**src/rtl/vga_time_feed_pkg.sv**
```systemverilog
// rtl/vga_time_feed_pkg.sv - shared address map, CTRL fields and BCD helper for vga_time_feed
package vga_time_feed_pkg;

    localparam logic [7:0] ADDR_HOUR0  = 8'h00;
    localparam logic [7:0] ADDR_HOUR1  = 8'h01;
    localparam logic [7:0] ADDR_HOUR2  = 8'h02;
    localparam logic [7:0] ADDR_DATE0  = 8'h03;
    localparam logic [7:0] ADDR_DATE1  = 8'h04;
    localparam logic [7:0] ADDR_DATE2  = 8'h05;
    localparam logic [7:0] ADDR_TIMER0 = 8'h06;
    localparam logic [7:0] ADDR_TIMER1 = 8'h07;
    localparam logic [7:0] ADDR_TIMER2 = 8'h08;
    localparam logic [7:0] ADDR_CTRL   = 8'h09;
    localparam logic [7:0] ADDR_COMMIT = 8'h0A;
    localparam logic [7:0] ADDR_STATUS = 8'h0B;

    localparam int CTRL_PROG    = 0;
    localparam int CTRL_RUN     = 1;
    localparam int CTRL_CLR     = 2;
    localparam int CTRL_DIR_LSB = 4;

    localparam logic [7:0] BCD_ZERO = 8'h00;

    typedef struct packed {
        logic [7:0] val;
        logic       borrow;
    } bcd_dec_t;

    // Decrement a two-digit BCD byte; when it underflows from 00 the tens
    // digit reloads with tens_wrap and a borrow is passed to the next byte.
    function automatic bcd_dec_t bcd_dec(input logic [7:0] v, input logic [3:0] tens_wrap);
        bcd_dec_t r;
        r.val    = v;
        r.borrow = 1'b0;
        if (v[3:0] == 4'd0) begin
            r.val[3:0] = 4'd9;
            if (v[7:4] == 4'd0) begin
                r.val[7:4] = tens_wrap;
                r.borrow   = 1'b1;
            end else begin
                r.val[7:4] = v[7:4] - 4'd1;
            end
        end else begin
            r.val[3:0] = v[3:0] - 4'd1;
        end
        return r;
    endfunction

endpackage

```
**src/rtl/vga_time_feed_bcd_timer_down.sv**
```systemverilog
// rtl/vga_time_feed_bcd_timer_down.sv - hh:mm:ss BCD countdown with per-byte load
module bcd_timer_down
    import vga_time_feed_pkg::*;
(
    input  logic       clk,
    input  logic       rst_n,
    input  logic [2:0] load_en,
    input  logic [7:0] load_data,
    input  logic       tick,
    input  logic       run,
    output logic [7:0] sec,
    output logic [7:0] min,
    output logic [7:0] hr,
    output logic       zero,
    output logic       done
);

    logic [7:0] sec_q, sec_d;
    logic [7:0] min_q, min_d;
    logic [7:0] hr_q,  hr_d;
    bcd_dec_t   dec_s, dec_m, dec_h;
    logic       step;

    // Next-value logic: any byte load suppresses the tick for the whole counter.
    always_comb begin
        sec_d = sec_q;
        min_d = min_q;
        hr_d  = hr_q;
        zero  = (sec_q == BCD_ZERO) && (min_q == BCD_ZERO) && (hr_q == BCD_ZERO);
        dec_s = bcd_dec(sec_q, 4'd5);
        dec_m = bcd_dec(min_q, 4'd5);
        dec_h = bcd_dec(hr_q, 4'd0);
        step  = tick && run && !zero && (load_en == 3'b000);
        if (load_en != 3'b000) begin
            if (load_en[0]) sec_d = load_data;
            if (load_en[1]) min_d = load_data;
            if (load_en[2]) hr_d  = load_data;
        end else if (step) begin
            sec_d = dec_s.val;
            if (dec_s.borrow) begin
                min_d = dec_m.val;
                if (dec_m.borrow) begin
                    hr_d = dec_h.val;
                end
            end
        end
        done = step && (sec_d == BCD_ZERO) && (min_d == BCD_ZERO) && (hr_d == BCD_ZERO);
    end

    // Counter state registers.
    always_ff @(posedge clk or negedge rst_n) begin
        if (!rst_n) begin
            sec_q <= BCD_ZERO;
            min_q <= BCD_ZERO;
            hr_q  <= BCD_ZERO;
        end else begin
            sec_q <= sec_d;
            min_q <= min_d;
            hr_q  <= hr_d;
        end
    end

    assign sec = sec_q;
    assign min = min_q;
    assign hr  = hr_q;

endmodule

```
**src/rtl/vga_time_feed.sv**
```systemverilog
// rtl/vga_time_feed.sv - PicoBlaze register file feeding tear-free clock/date/timer bytes to the VGA top
module vga_time_feed
    import vga_time_feed_pkg::*;
#(
    parameter bit VSYNC_ACT_LOW = 1'b1
) (
    input  logic       clk,
    input  logic       reset,
    input  logic [7:0] port_id,
    input  logic [7:0] out_port,
    input  logic       write_strobe,
    output logic [7:0] in_port,
    input  logic       tick_1hz,
    input  logic       vsync,
    output logic [7:0] hour_in1,
    output logic [7:0] hour_in2,
    output logic [7:0] hour_in3,
    output logic [7:0] fecha_in1,
    output logic [7:0] fecha_in2,
    output logic [7:0] fecha_in3,
    output logic [7:0] timer_in1,
    output logic [7:0] timer_in2,
    output logic [7:0] timer_in3,
    output logic       programar_on,
    output logic [3:0] direccion_actual_pantalla,
    output logic       activar_alarma
);

    // Idle level of vsync; the edge detector resets here so release of reset
    // does not fake a frame start while vsync sits idle.
    localparam logic VSYNC_IDLE = VSYNC_ACT_LOW;

    logic            vsync_q, vsync_d;
    logic            fs_q, fs_d;
    logic [2:0][7:0] hour_sh_q, hour_sh_d;
    logic [2:0][7:0] date_sh_q, date_sh_d;
    logic            prog_sh_q, prog_sh_d;
    logic [3:0]      dir_sh_q, dir_sh_d;
    logic [2:0][7:0] hour_disp_q, hour_disp_d;
    logic [2:0][7:0] date_disp_q, date_disp_d;
    logic [2:0][7:0] timer_disp_q, timer_disp_d;
    logic            prog_disp_q, prog_disp_d;
    logic [3:0]      dir_disp_q, dir_disp_d;
    logic            run_q, run_d;
    logic            alarm_q, alarm_d;
    logic            pend_q, pend_d;

    logic [2:0]      tmr_load;
    logic [7:0]      tmr_sec, tmr_min, tmr_hr;
    logic            tmr_zero, tmr_done;
    logic            commit_wr;

    // Timer byte writes go straight to the live counter.
    always_comb begin
        tmr_load    = 3'b000;
        tmr_load[0] = write_strobe && (port_id == ADDR_TIMER0);
        tmr_load[1] = write_strobe && (port_id == ADDR_TIMER1);
        tmr_load[2] = write_strobe && (port_id == ADDR_TIMER2);
        commit_wr   = write_strobe && (port_id == ADDR_COMMIT);
    end

    bcd_timer_down u_timer (
        .clk       (clk),
        .rst_n     (reset),
        .load_en   (tmr_load),
        .load_data (out_port),
        .tick      (tick_1hz),
        .run       (run_q),
        .sec       (tmr_sec),
        .min       (tmr_min),
        .hr        (tmr_hr),
        .zero      (tmr_zero),
        .done      (tmr_done)
    );

    // Frame-start detector: registered vsync compared against the live pin.
    always_comb begin
        vsync_d = vsync;
        if (VSYNC_ACT_LOW) fs_d = vsync_q && !vsync;
        else               fs_d = !vsync_q && vsync;
    end

    // Register file, run/alarm control and frame-synchronous display update.
    always_comb begin
        hour_sh_d    = hour_sh_q;
        date_sh_d    = date_sh_q;
        prog_sh_d    = prog_sh_q;
        dir_sh_d     = dir_sh_q;
        hour_disp_d  = hour_disp_q;
        date_disp_d  = date_disp_q;
        timer_disp_d = timer_disp_q;
        prog_disp_d  = prog_disp_q;
        dir_disp_d   = dir_disp_q;
        run_d        = run_q;
        alarm_d      = alarm_q;
        pend_d       = pend_q;

        if (write_strobe) begin
            case (port_id)
                ADDR_HOUR0: hour_sh_d[0] = out_port;
                ADDR_HOUR1: hour_sh_d[1] = out_port;
                ADDR_HOUR2: hour_sh_d[2] = out_port;
                ADDR_DATE0: date_sh_d[0] = out_port;
                ADDR_DATE1: date_sh_d[1] = out_port;
                ADDR_DATE2: date_sh_d[2] = out_port;
                ADDR_CTRL: begin
                    run_d     = out_port[CTRL_RUN];
                    prog_sh_d = out_port[CTRL_PROG];
                    dir_sh_d  = out_port[CTRL_DIR_LSB +: 4];
                    if (out_port[CTRL_CLR]) alarm_d = 1'b0;
                end
                default: ;
            endcase
        end

        // Countdown reaching zero stops the timer and wins over a clear.
        if (tmr_done) begin
            run_d   = 1'b0;
            alarm_d = 1'b1;
        end

        if (fs_q) begin
            timer_disp_d = {tmr_hr, tmr_min, tmr_sec};
            if (pend_q) begin
                hour_disp_d = hour_sh_q;
                date_disp_d = date_sh_q;
                prog_disp_d = prog_sh_q;
                dir_disp_d  = dir_sh_q;
                pend_d      = 1'b0;
            end
        end

        // A commit landing on the frame-start cycle waits for the next frame.
        if (commit_wr) pend_d = 1'b1;
    end

    // State registers.
    always_ff @(posedge clk or negedge reset) begin
        if (!reset) begin
            vsync_q      <= VSYNC_IDLE;
            fs_q         <= 1'b0;
            hour_sh_q    <= '0;
            date_sh_q    <= '0;
            prog_sh_q    <= 1'b0;
            dir_sh_q     <= 4'd0;
            hour_disp_q  <= '0;
            date_disp_q  <= '0;
            timer_disp_q <= '0;
            prog_disp_q  <= 1'b0;
            dir_disp_q   <= 4'd0;
            run_q        <= 1'b0;
            alarm_q      <= 1'b0;
            pend_q       <= 1'b0;
        end else begin
            vsync_q      <= vsync_d;
            fs_q         <= fs_d;
            hour_sh_q    <= hour_sh_d;
            date_sh_q    <= date_sh_d;
            prog_sh_q    <= prog_sh_d;
            dir_sh_q     <= dir_sh_d;
            hour_disp_q  <= hour_disp_d;
            date_disp_q  <= date_disp_d;
            timer_disp_q <= timer_disp_d;
            prog_disp_q  <= prog_disp_d;
            dir_disp_q   <= dir_disp_d;
            run_q        <= run_d;
            alarm_q      <= alarm_d;
            pend_q       <= pend_d;
        end
    end

    // PicoBlaze read mux.
    always_comb begin
        in_port = 8'h00;
        case (port_id)
            ADDR_HOUR0:  in_port = hour_sh_q[0];
            ADDR_HOUR1:  in_port = hour_sh_q[1];
            ADDR_HOUR2:  in_port = hour_sh_q[2];
            ADDR_DATE0:  in_port = date_sh_q[0];
            ADDR_DATE1:  in_port = date_sh_q[1];
            ADDR_DATE2:  in_port = date_sh_q[2];
            ADDR_TIMER0: in_port = tmr_sec;
            ADDR_TIMER1: in_port = tmr_min;
            ADDR_TIMER2: in_port = tmr_hr;
            ADDR_CTRL:   in_port = {dir_sh_q, 2'b00, run_q, prog_sh_q};
            ADDR_STATUS: in_port = {6'b0, pend_q, alarm_q};
            default:     in_port = 8'h00;
        endcase
    end

    assign hour_in1                  = hour_disp_q[0];
    assign hour_in2                  = hour_disp_q[1];
    assign hour_in3                  = hour_disp_q[2];
    assign fecha_in1                 = date_disp_q[0];
    assign fecha_in2                 = date_disp_q[1];
    assign fecha_in3                 = date_disp_q[2];
    assign timer_in1                 = timer_disp_q[0];
    assign timer_in2                 = timer_disp_q[1];
    assign timer_in3                 = timer_disp_q[2];
    assign programar_on              = prog_disp_q;
    assign direccion_actual_pantalla = dir_disp_q;
    assign activar_alarma            = alarm_q;

endmodule

```
**config.mk**
```make
export PLATFORM = asap7
export DESIGN_NAME = vga_time_feed
export DESIGN_NICKNAME = d
export VERILOG_FILES = /design/src/rtl/vga_time_feed_pkg.sv /design/src/rtl/vga_time_feed_bcd_timer_down.sv /design/src/rtl/vga_time_feed.sv
export SDC_FILE = /design/constraint.sdc
export NUM_CORES = 1
export LEC_CHECK = 0
export ABC_AREA = 1
export BUFFER_PORTS_ARGS = -buffer_cell BUFx2_ASAP7_75t_R
export CORE_MARGIN = 3
export CORE_UTILIZATION = 45
export CORNER = TC
export CTS_BUF_LIST = BUFx2_ASAP7_75t_R
export CTS_CLUSTER_DIAMETER = 20
export DETAILED_ROUTE_END_ITERATION = 7
export PLACE_DENSITY_LB_ADDON = 0.05
export SLEW_MARGIN = 20
export SYNTH_ARGS = -nofsm -noshare
export SYNTH_HDL_FRONTEND = slang
export SYNTH_HIERARCHICAL = 1
export SYNTH_MINIMUM_KEEP_SIZE = 0
export SYNTH_SLANG_ARGS = --single-unit
```
**constraint.sdc**
```tcl
# times in ps, capacitances in fF
create_clock -name clk -period 1005 [get_ports clk]
set_input_delay 50.25 -clock clk [delete_from_list [all_inputs] [get_ports clk]]
set_output_delay 50.25 -clock clk [all_outputs]
set_load 2 [all_outputs]
```
==> impl_metrics.env, run 1 <==
export IMPL_critPathArrivalTime_ps=686
export IMPL_slew_headroom=0.337
export IMPL_skew_ps=10.3
export IMPL_post_dp_hpwl_um=2540
export IMPL_setup_viol=0
export IMPL_insertion_delay_ps=91
export IMPL_syn_inst=1074
export IMPL_critPathMostFrequentCell="NOR2x2"
export IMPL_whs_ps=12.9
export IMPL_grt_ovfl_total=0
export IMPL_start_util=0.459
export IMPL_clk_transition_reported_paths_ps=47
export IMPL_grt_max_degree=91
export IMPL_outcome="completed"
export IMPL_cts_hold_fix_buffers=13
export IMPL_vias=9500
export IMPL_cts_tree="done"
export IMPL_wl_um=3330
export IMPL_worstSetupStartpointType="primary input"
export IMPL_die_area_um2=568
export IMPL_ctsResizeCount=0
export IMPL_final_hold_violation_count=0
export IMPL_drt_m2_wl_um=1390
export IMPL_ys_warn_count=33
export IMPL_avgViaCountPerCell=6.45
export IMPL_cts_setup_buffers=0
export IMPL_gp_congestion=0.571
export IMPL_fin_crit_sh=0.620
export IMPL_fin_nets=1352
export IMPL_path_cells="BUFx2, NOR2x2, NAND2x2, BUFx3, NOR2x2, AND2x2, NOR2x2, AND2x4, INVx1, OA211x2, AOI21x1, NOR2x1, NAND2x1, NOR2x1, NAND3x1, NOR2x2, INVx1, OAI21x1, AOI21x1"
export IMPL_area_delta_synth_final_pct=13.7
export IMPL_wl_m3_um=1590
export IMPL_drt_pass1_iter_count=4
export IMPL_drc=0
export IMPL_die_x_um=23.8
export IMPL_final_fill_count=1780
export IMPL_pwr_density_cell_nw_per_um2=2620
export IMPL_cp_max_fo=32
export IMPL_worst_pin_slew_ps=212
export IMPL_avgSynthCellArea_um2=0.133
export IMPL_grt_total_usage=0.0712
export IMPL_syn_area_um2=143
export IMPL_required_ps=1068
export IMPL_p_leak_nw=119
export IMPL_regArea_um2=60.3
export IMPL_cts_root_buf="BUFx2"
export IMPL_hp_class="in2reg"
export IMPL_grt_pass1_vias=8667
export IMPL_fin_crit_ps=624
export IMPL_path_class="in2reg"
export IMPL_holdPathStages=5
export IMPL_rows=65
export IMPL_dr_wl_m4_um=238
export IMPL_ir_worst_vdd_mv=0.844
export IMPL_drive_gt1_frac=0.223
export IMPL_clock_sinks=159
export IMPL_worst_path_max_delay_cell="INVx1"
export IMPL_rr_worst_depth=15
export IMPL_multi_input_area_um2=69.6
export IMPL_wl_per_cell_um=2.26
export IMPL_drt_iter0_drc=182
export IMPL_max_cap_violations=0
export IMPL_cp_slowest_stage_delay_ps=86
export IMPL_tns_ps=0
export IMPL_coreArea_um2=312
export IMPL_rsz0062_at_grt="no"
export IMPL_drv_slew=0
export IMPL_fmax_mhz=1600
export IMPL_timing_critical_path_max_delay_family="simple AND/OR/NAND/NOR gates"
export IMPL_antenna_cells=0
export IMPL_numCtsBuffers=17
export IMPL_critPathCaptureType="register"
export IMPL_postRouteAntennaNets=0
export IMPL_postLayoutCoreUtil=0.522
export IMPL_grt_pass1_wl_um=5030
export IMPL_die_y_um=23.8
export IMPL_io_buffers=106
export IMPL_htree_levels=4
export IMPL_cp_depth=19
export IMPL_clockBufferDepth=2
export IMPL_boundaryPins=107
export IMPL_path_buf_inv=4
[per-layer routing]
metal | global-route usage | part of all wire
M2 | 0.167 | 0.42
M3 | 0.141 | 0.48
M4 | 0.0205 | 0.071
M5 | 0.0175 | 0.033
M6 | 0 | 0.00030
M7 | 0 | 0
[flip-flops by register name (all words and copies together) (netlist names), 4 cells and up]
| register | flops |
|---|---|
| fecha_in3 | 8 |
| timer_in2 | 8 |
| fecha_in2 | 8 |
| dir_sh_q | 4 |
| direccion_actual_pantalla | 4 |
| u_timer/min | 8 |
| u_timer/hr | 8 |
| timer_in1 | 8 |
| hour_in3 | 8 |
| u_timer/sec | 8 |
| hour_in1 | 8 |
| timer_in3 | 8 |
| date_sh_q | 24 |
| hour_in2 | 8 |
| hour_sh_q | 24 |
| fecha_in1 | 8 |
[worst paths after layout]
check / from / end / slack (ps)
hold / removal: tick_1hz / u_timer/sec[5] / 13
setup reg to reg: u_timer/sec[1] / run_q / 482
setup / recovery: port_id[4] / run_q / 381
min in group asynchronous: reset / fecha_in2[1] / 15
max in group asynchronous: reset / activar_alarma / 868
hold reg to reg: vsync_q / fs_q / 50
[final cells by class]
type,instances,area share
clock buffer,18,0.00807
clock inverter,14,0.0122
inverter,192,0.0522
multi-input combinational,674,0.428
sequential,159,0.371
tap,130,0.0233
tie,159,0.0428
timing repair buffer,128,0.0631
[worst register-to-register path: cells and delay by family (launching register included)]
kind,cells,stage delay [ps]
simple gates,7,174
flops,1,96
compound gates,6,169
buf+inv,2,60
[cells in the final DEF (no fill, tap or decap), types with 3 or more instances in the layout]
cell / n
OAI21x1: 20
AND3x1: 21
XOR2x2: 5
NOR3x1: 34
INVx2: 6
OR3x1: 3
DFFASRHQNx1: 159
INVx1: 187
AND2x4: 3
OA211x2: 3
INVx3: 3
TIEHIx1: 159
AND4x1: 3
AOI21x1: 26
BUFx2: 139
NAND2x1: 143
AND2x2: 25
NAND3x1: 35
NOR2x1: 150
INVx6: 3
AO21x1: 97
NOR2x2: 15
OA21x2: 62
NAND2x2: 16
[power by group]
part / internal (mW) / total [mW] / switching [mW]
clock: 0.0263 / 0.103 / 0.0764
combinational: 0.0565 / 0.137 / 0.0801
sequential: 0.166 / 0.187 / 0.0206
total: 0.249 / 0.426 / 0.177
[stage by stage]
stage | total power, mW | setup WS (ps) | cells | area (um2)
final | 0.426 | 381 | 1474 | 163
after floorplan | 0.295 | 490 | 1231 | 150
after detailed placement | 0.329 | 299 | 1424 | 157
after global placement | 0.328 | 310 | 1424 | 157
after CTS | 0.430 | 397 | 1469 | 162
after global routing | 0.445 | 371 | 1474 | 163
Power figures use the tool's default switching activity.
==> inputs of run 2 (changes only) <==
Clock period 1005 ps to 590 ps, I/O delays scaled along.
==> run 2 against run 1 <==
  * Total power grew 70%
  * Count of clock-buffer cells in the layout shrank 1
  * Routed wire length grew 3.8%
  * Global-route usage grew 0.23 points
  * Largest power group unchanged
  * Critical endpoint unchanged
  * Core utilization grew 0.64 points
  * Sequential power grew 70%
  * Non-clock buffer count grew 33
  * Critical path type is now reg2reg
  * Cell area grew 1.2%
  * Clock power grew 67%
  * Combinational power grew 73%
==> impl_metrics.env, run 2 (synthesis results as in run 1) <==
export IMPL_cts_root_buf="BUFx2"
export IMPL_setup_viol=0
export IMPL_antenna_cells=0
export IMPL_grt_pass1_vias=8791
export IMPL_fin_crit_sh=0.824
export IMPL_required_ps=659
export IMPL_cp_max_fo=7
export IMPL_worst_path_max_delay_cell="DFFASRHQNx1"
export IMPL_cts_tree="done"
export IMPL_skew_ps=8.70
export IMPL_path_class="reg2reg"
export IMPL_pwr_density_cell_nw_per_um2=4410
export IMPL_worstSetupStartpointType="register"
export IMPL_critPathArrivalTime_ps=555
export IMPL_area_delta_synth_final_pct=15.1
export IMPL_rsz0062_at_grt="no"
export IMPL_fmax_mhz=2060
export IMPL_crit_path_start="u_timer/sec[1]"
export IMPL_drc=0
export IMPL_die_x_um=23.8
export IMPL_final_common_cell="INVx1"
export IMPL_ir_worst_vdd_mv=1.48
export IMPL_grt_pass1_wl_um=5170
export IMPL_path_cells="NAND2x2, NOR2x2, NAND2x2, NOR2x2, NAND3x1, INVx1, NAND2x1, AOI21x1, NAND3x2, NOR2x1, NAND3x1, NOR2x2, INVx1, OAI21x1, AOI21x1"
export IMPL_numCtsBuffers=17
export IMPL_fin_crit_ps=486
export IMPL_worst_pin_slew_ps=199
export IMPL_vias=9704
export IMPL_r2r_end="run_q"
export IMPL_worstReg2RegStart="u_timer/sec[1]"
export IMPL_start_util=0.459
export IMPL_clock_sinks=159
export IMPL_gp_congestion=0.566
export IMPL_drt_iter0_drc=243
export IMPL_die_area_um2=568
export IMPL_rr_worst_depth=15
export IMPL_boundaryPins=107
export IMPL_outcome="completed"
export IMPL_clk_transition_reported_paths_ps=49
export IMPL_placed_cells=1432
export IMPL_drv_slew=0
export IMPL_insertion_delay_ps=90
export IMPL_die_y_um=23.8
export IMPL_critPathMostFrequentCell="NOR2x2"
export IMPL_tns_ps=0
export IMPL_post_dp_hpwl_um=2560
export IMPL_final_hold_violation_count=0
export IMPL_postLayoutCoreUtil=0.528
export IMPL_wl_um=3460
export IMPL_grt_ovfl_total=0
export IMPL_io_buffers=106
export IMPL_max_cap_violations=0
export IMPL_fin_cells=1507
export IMPL_cp_slowest_stage_delay_ps=92
export IMPL_rows=65
export IMPL_avgViaCountPerCell=6.44
export IMPL_mostFrequentLayoutCells="INVx1, BUFx2, DFFASRHQNx1, TIEHIx1, NOR2x1"
export IMPL_drive_gt1_frac=0.242
export IMPL_slew_headroom=0.378
export IMPL_final_fill_count=1834
export IMPL_r2r_setup_slack_ps=104
export IMPL_drt_pass1_iter_count=4
export IMPL_clockBufferDepth=2
export IMPL_coreArea_um2=312
export IMPL_p_leak_nw=121
export IMPL_grt_total_usage=0.0735
export IMPL_grt_max_degree=81
export IMPL_wl_per_cell_um=2.30
export IMPL_largestRegisters="date_sh_q (24), hour_sh_q (24)"
export IMPL_setup_worst_path_end="run_q"
export IMPL_critPathCaptureType="register"
export IMPL_postRouteAntennaNets=0
export IMPL_htree_levels=4
export IMPL_hp_class="in2reg"
export IMPL_fin_nets=1385
==> run 2: worst min-delay path by stage <==
| stage | depth (start not counted) | slack, ps | end | from |
|---|---|---|---|---|
| 6_report | 4 | 12 | hour_sh_q[15] | write_strobe |
| 5_1_grt | 4 | 3 | hour_sh_q[16] | write_strobe |
| 4_1_cts | 5 | 0.2 | pend_q | port_id[6] |
| 3_5_place_dp | 1 | 37 | vsync_q | vsync |
| 3_3_place_gp | 1 | 37 | vsync_q | vsync |
| 2_1_floorplan | 0 | 3 | vsync_q | reset |
==> run 2: layout make-up <==
class | count | area, um2 | area share
inverter | 192 | 8.49 | 0.0515
sequential | 159 | 60.3 | 0.366
tie | 159 | 6.95 | 0.0422
clock buffer | 17 | 1.24 | 0.00753
timing repair buffer | 161 | 12.1 | 0.0736
tap | 130 | 3.79 | 0.0230
clock inverter | 15 | 2.20 | 0.0134
multi-input combinational | 674 | 69.6 | 0.423
==> run 2: per-layer routing <==
metal | wire (um) | part of all wire | track usage
M2 | 1410 | 0.41 | 0.169
M3 | 1700 | 0.49 | 0.150
M4 | 251 | 0.073 | 0.0213
M5 | 101 | 0.029 | 0.0155
M6 | 0 | 0 | 0
M7 | 0 | 0 | 0
==> run 2: critical path: cells and delay by family, from the launching register on <==
family / cells / cell delay [ps]
AND/OR/NAND/NOR: 10 / 255
flip-flops: 1 / 92
buffers and inverters: 2 / 60
AO/OA/AOI/OAI: 3 / 51
==> run 2: metrics by stage <==
step | setup slack [ps] | cell area, um2 | hold WS, ps | power [mW]
CTS | 104 | 164 | 0.153 | 0.731
detailed placement | 39.9 | 158 | 37.3 | 0.561
global placement | 47.7 | 158 | 37.0 | 0.560
floorplan | 95.6 | 150 | 2.83 | 0.502
finish | 104 | 165 | 12.3 | 0.726
global route | 80.7 | 165 | 3.09 | 0.756
==> run 2: power by group <==
part	total [mW]	internal (mW)	switching, mW
logic	0.237	0.0972	0.139
clock network	0.172	0.0428	0.129
registers	0.317	0.283	0.0340
total	0.726	0.423	0.302
==> run 2: repair_timing <==
| action | CTS | global route |
|---|---|---|
| gates resized for setup | 0 | 0 |
| setup buffers | 0 | 0 |
| hold buffers | 37 | 6 |
| hold endpoints to repair | 137 | 11 |
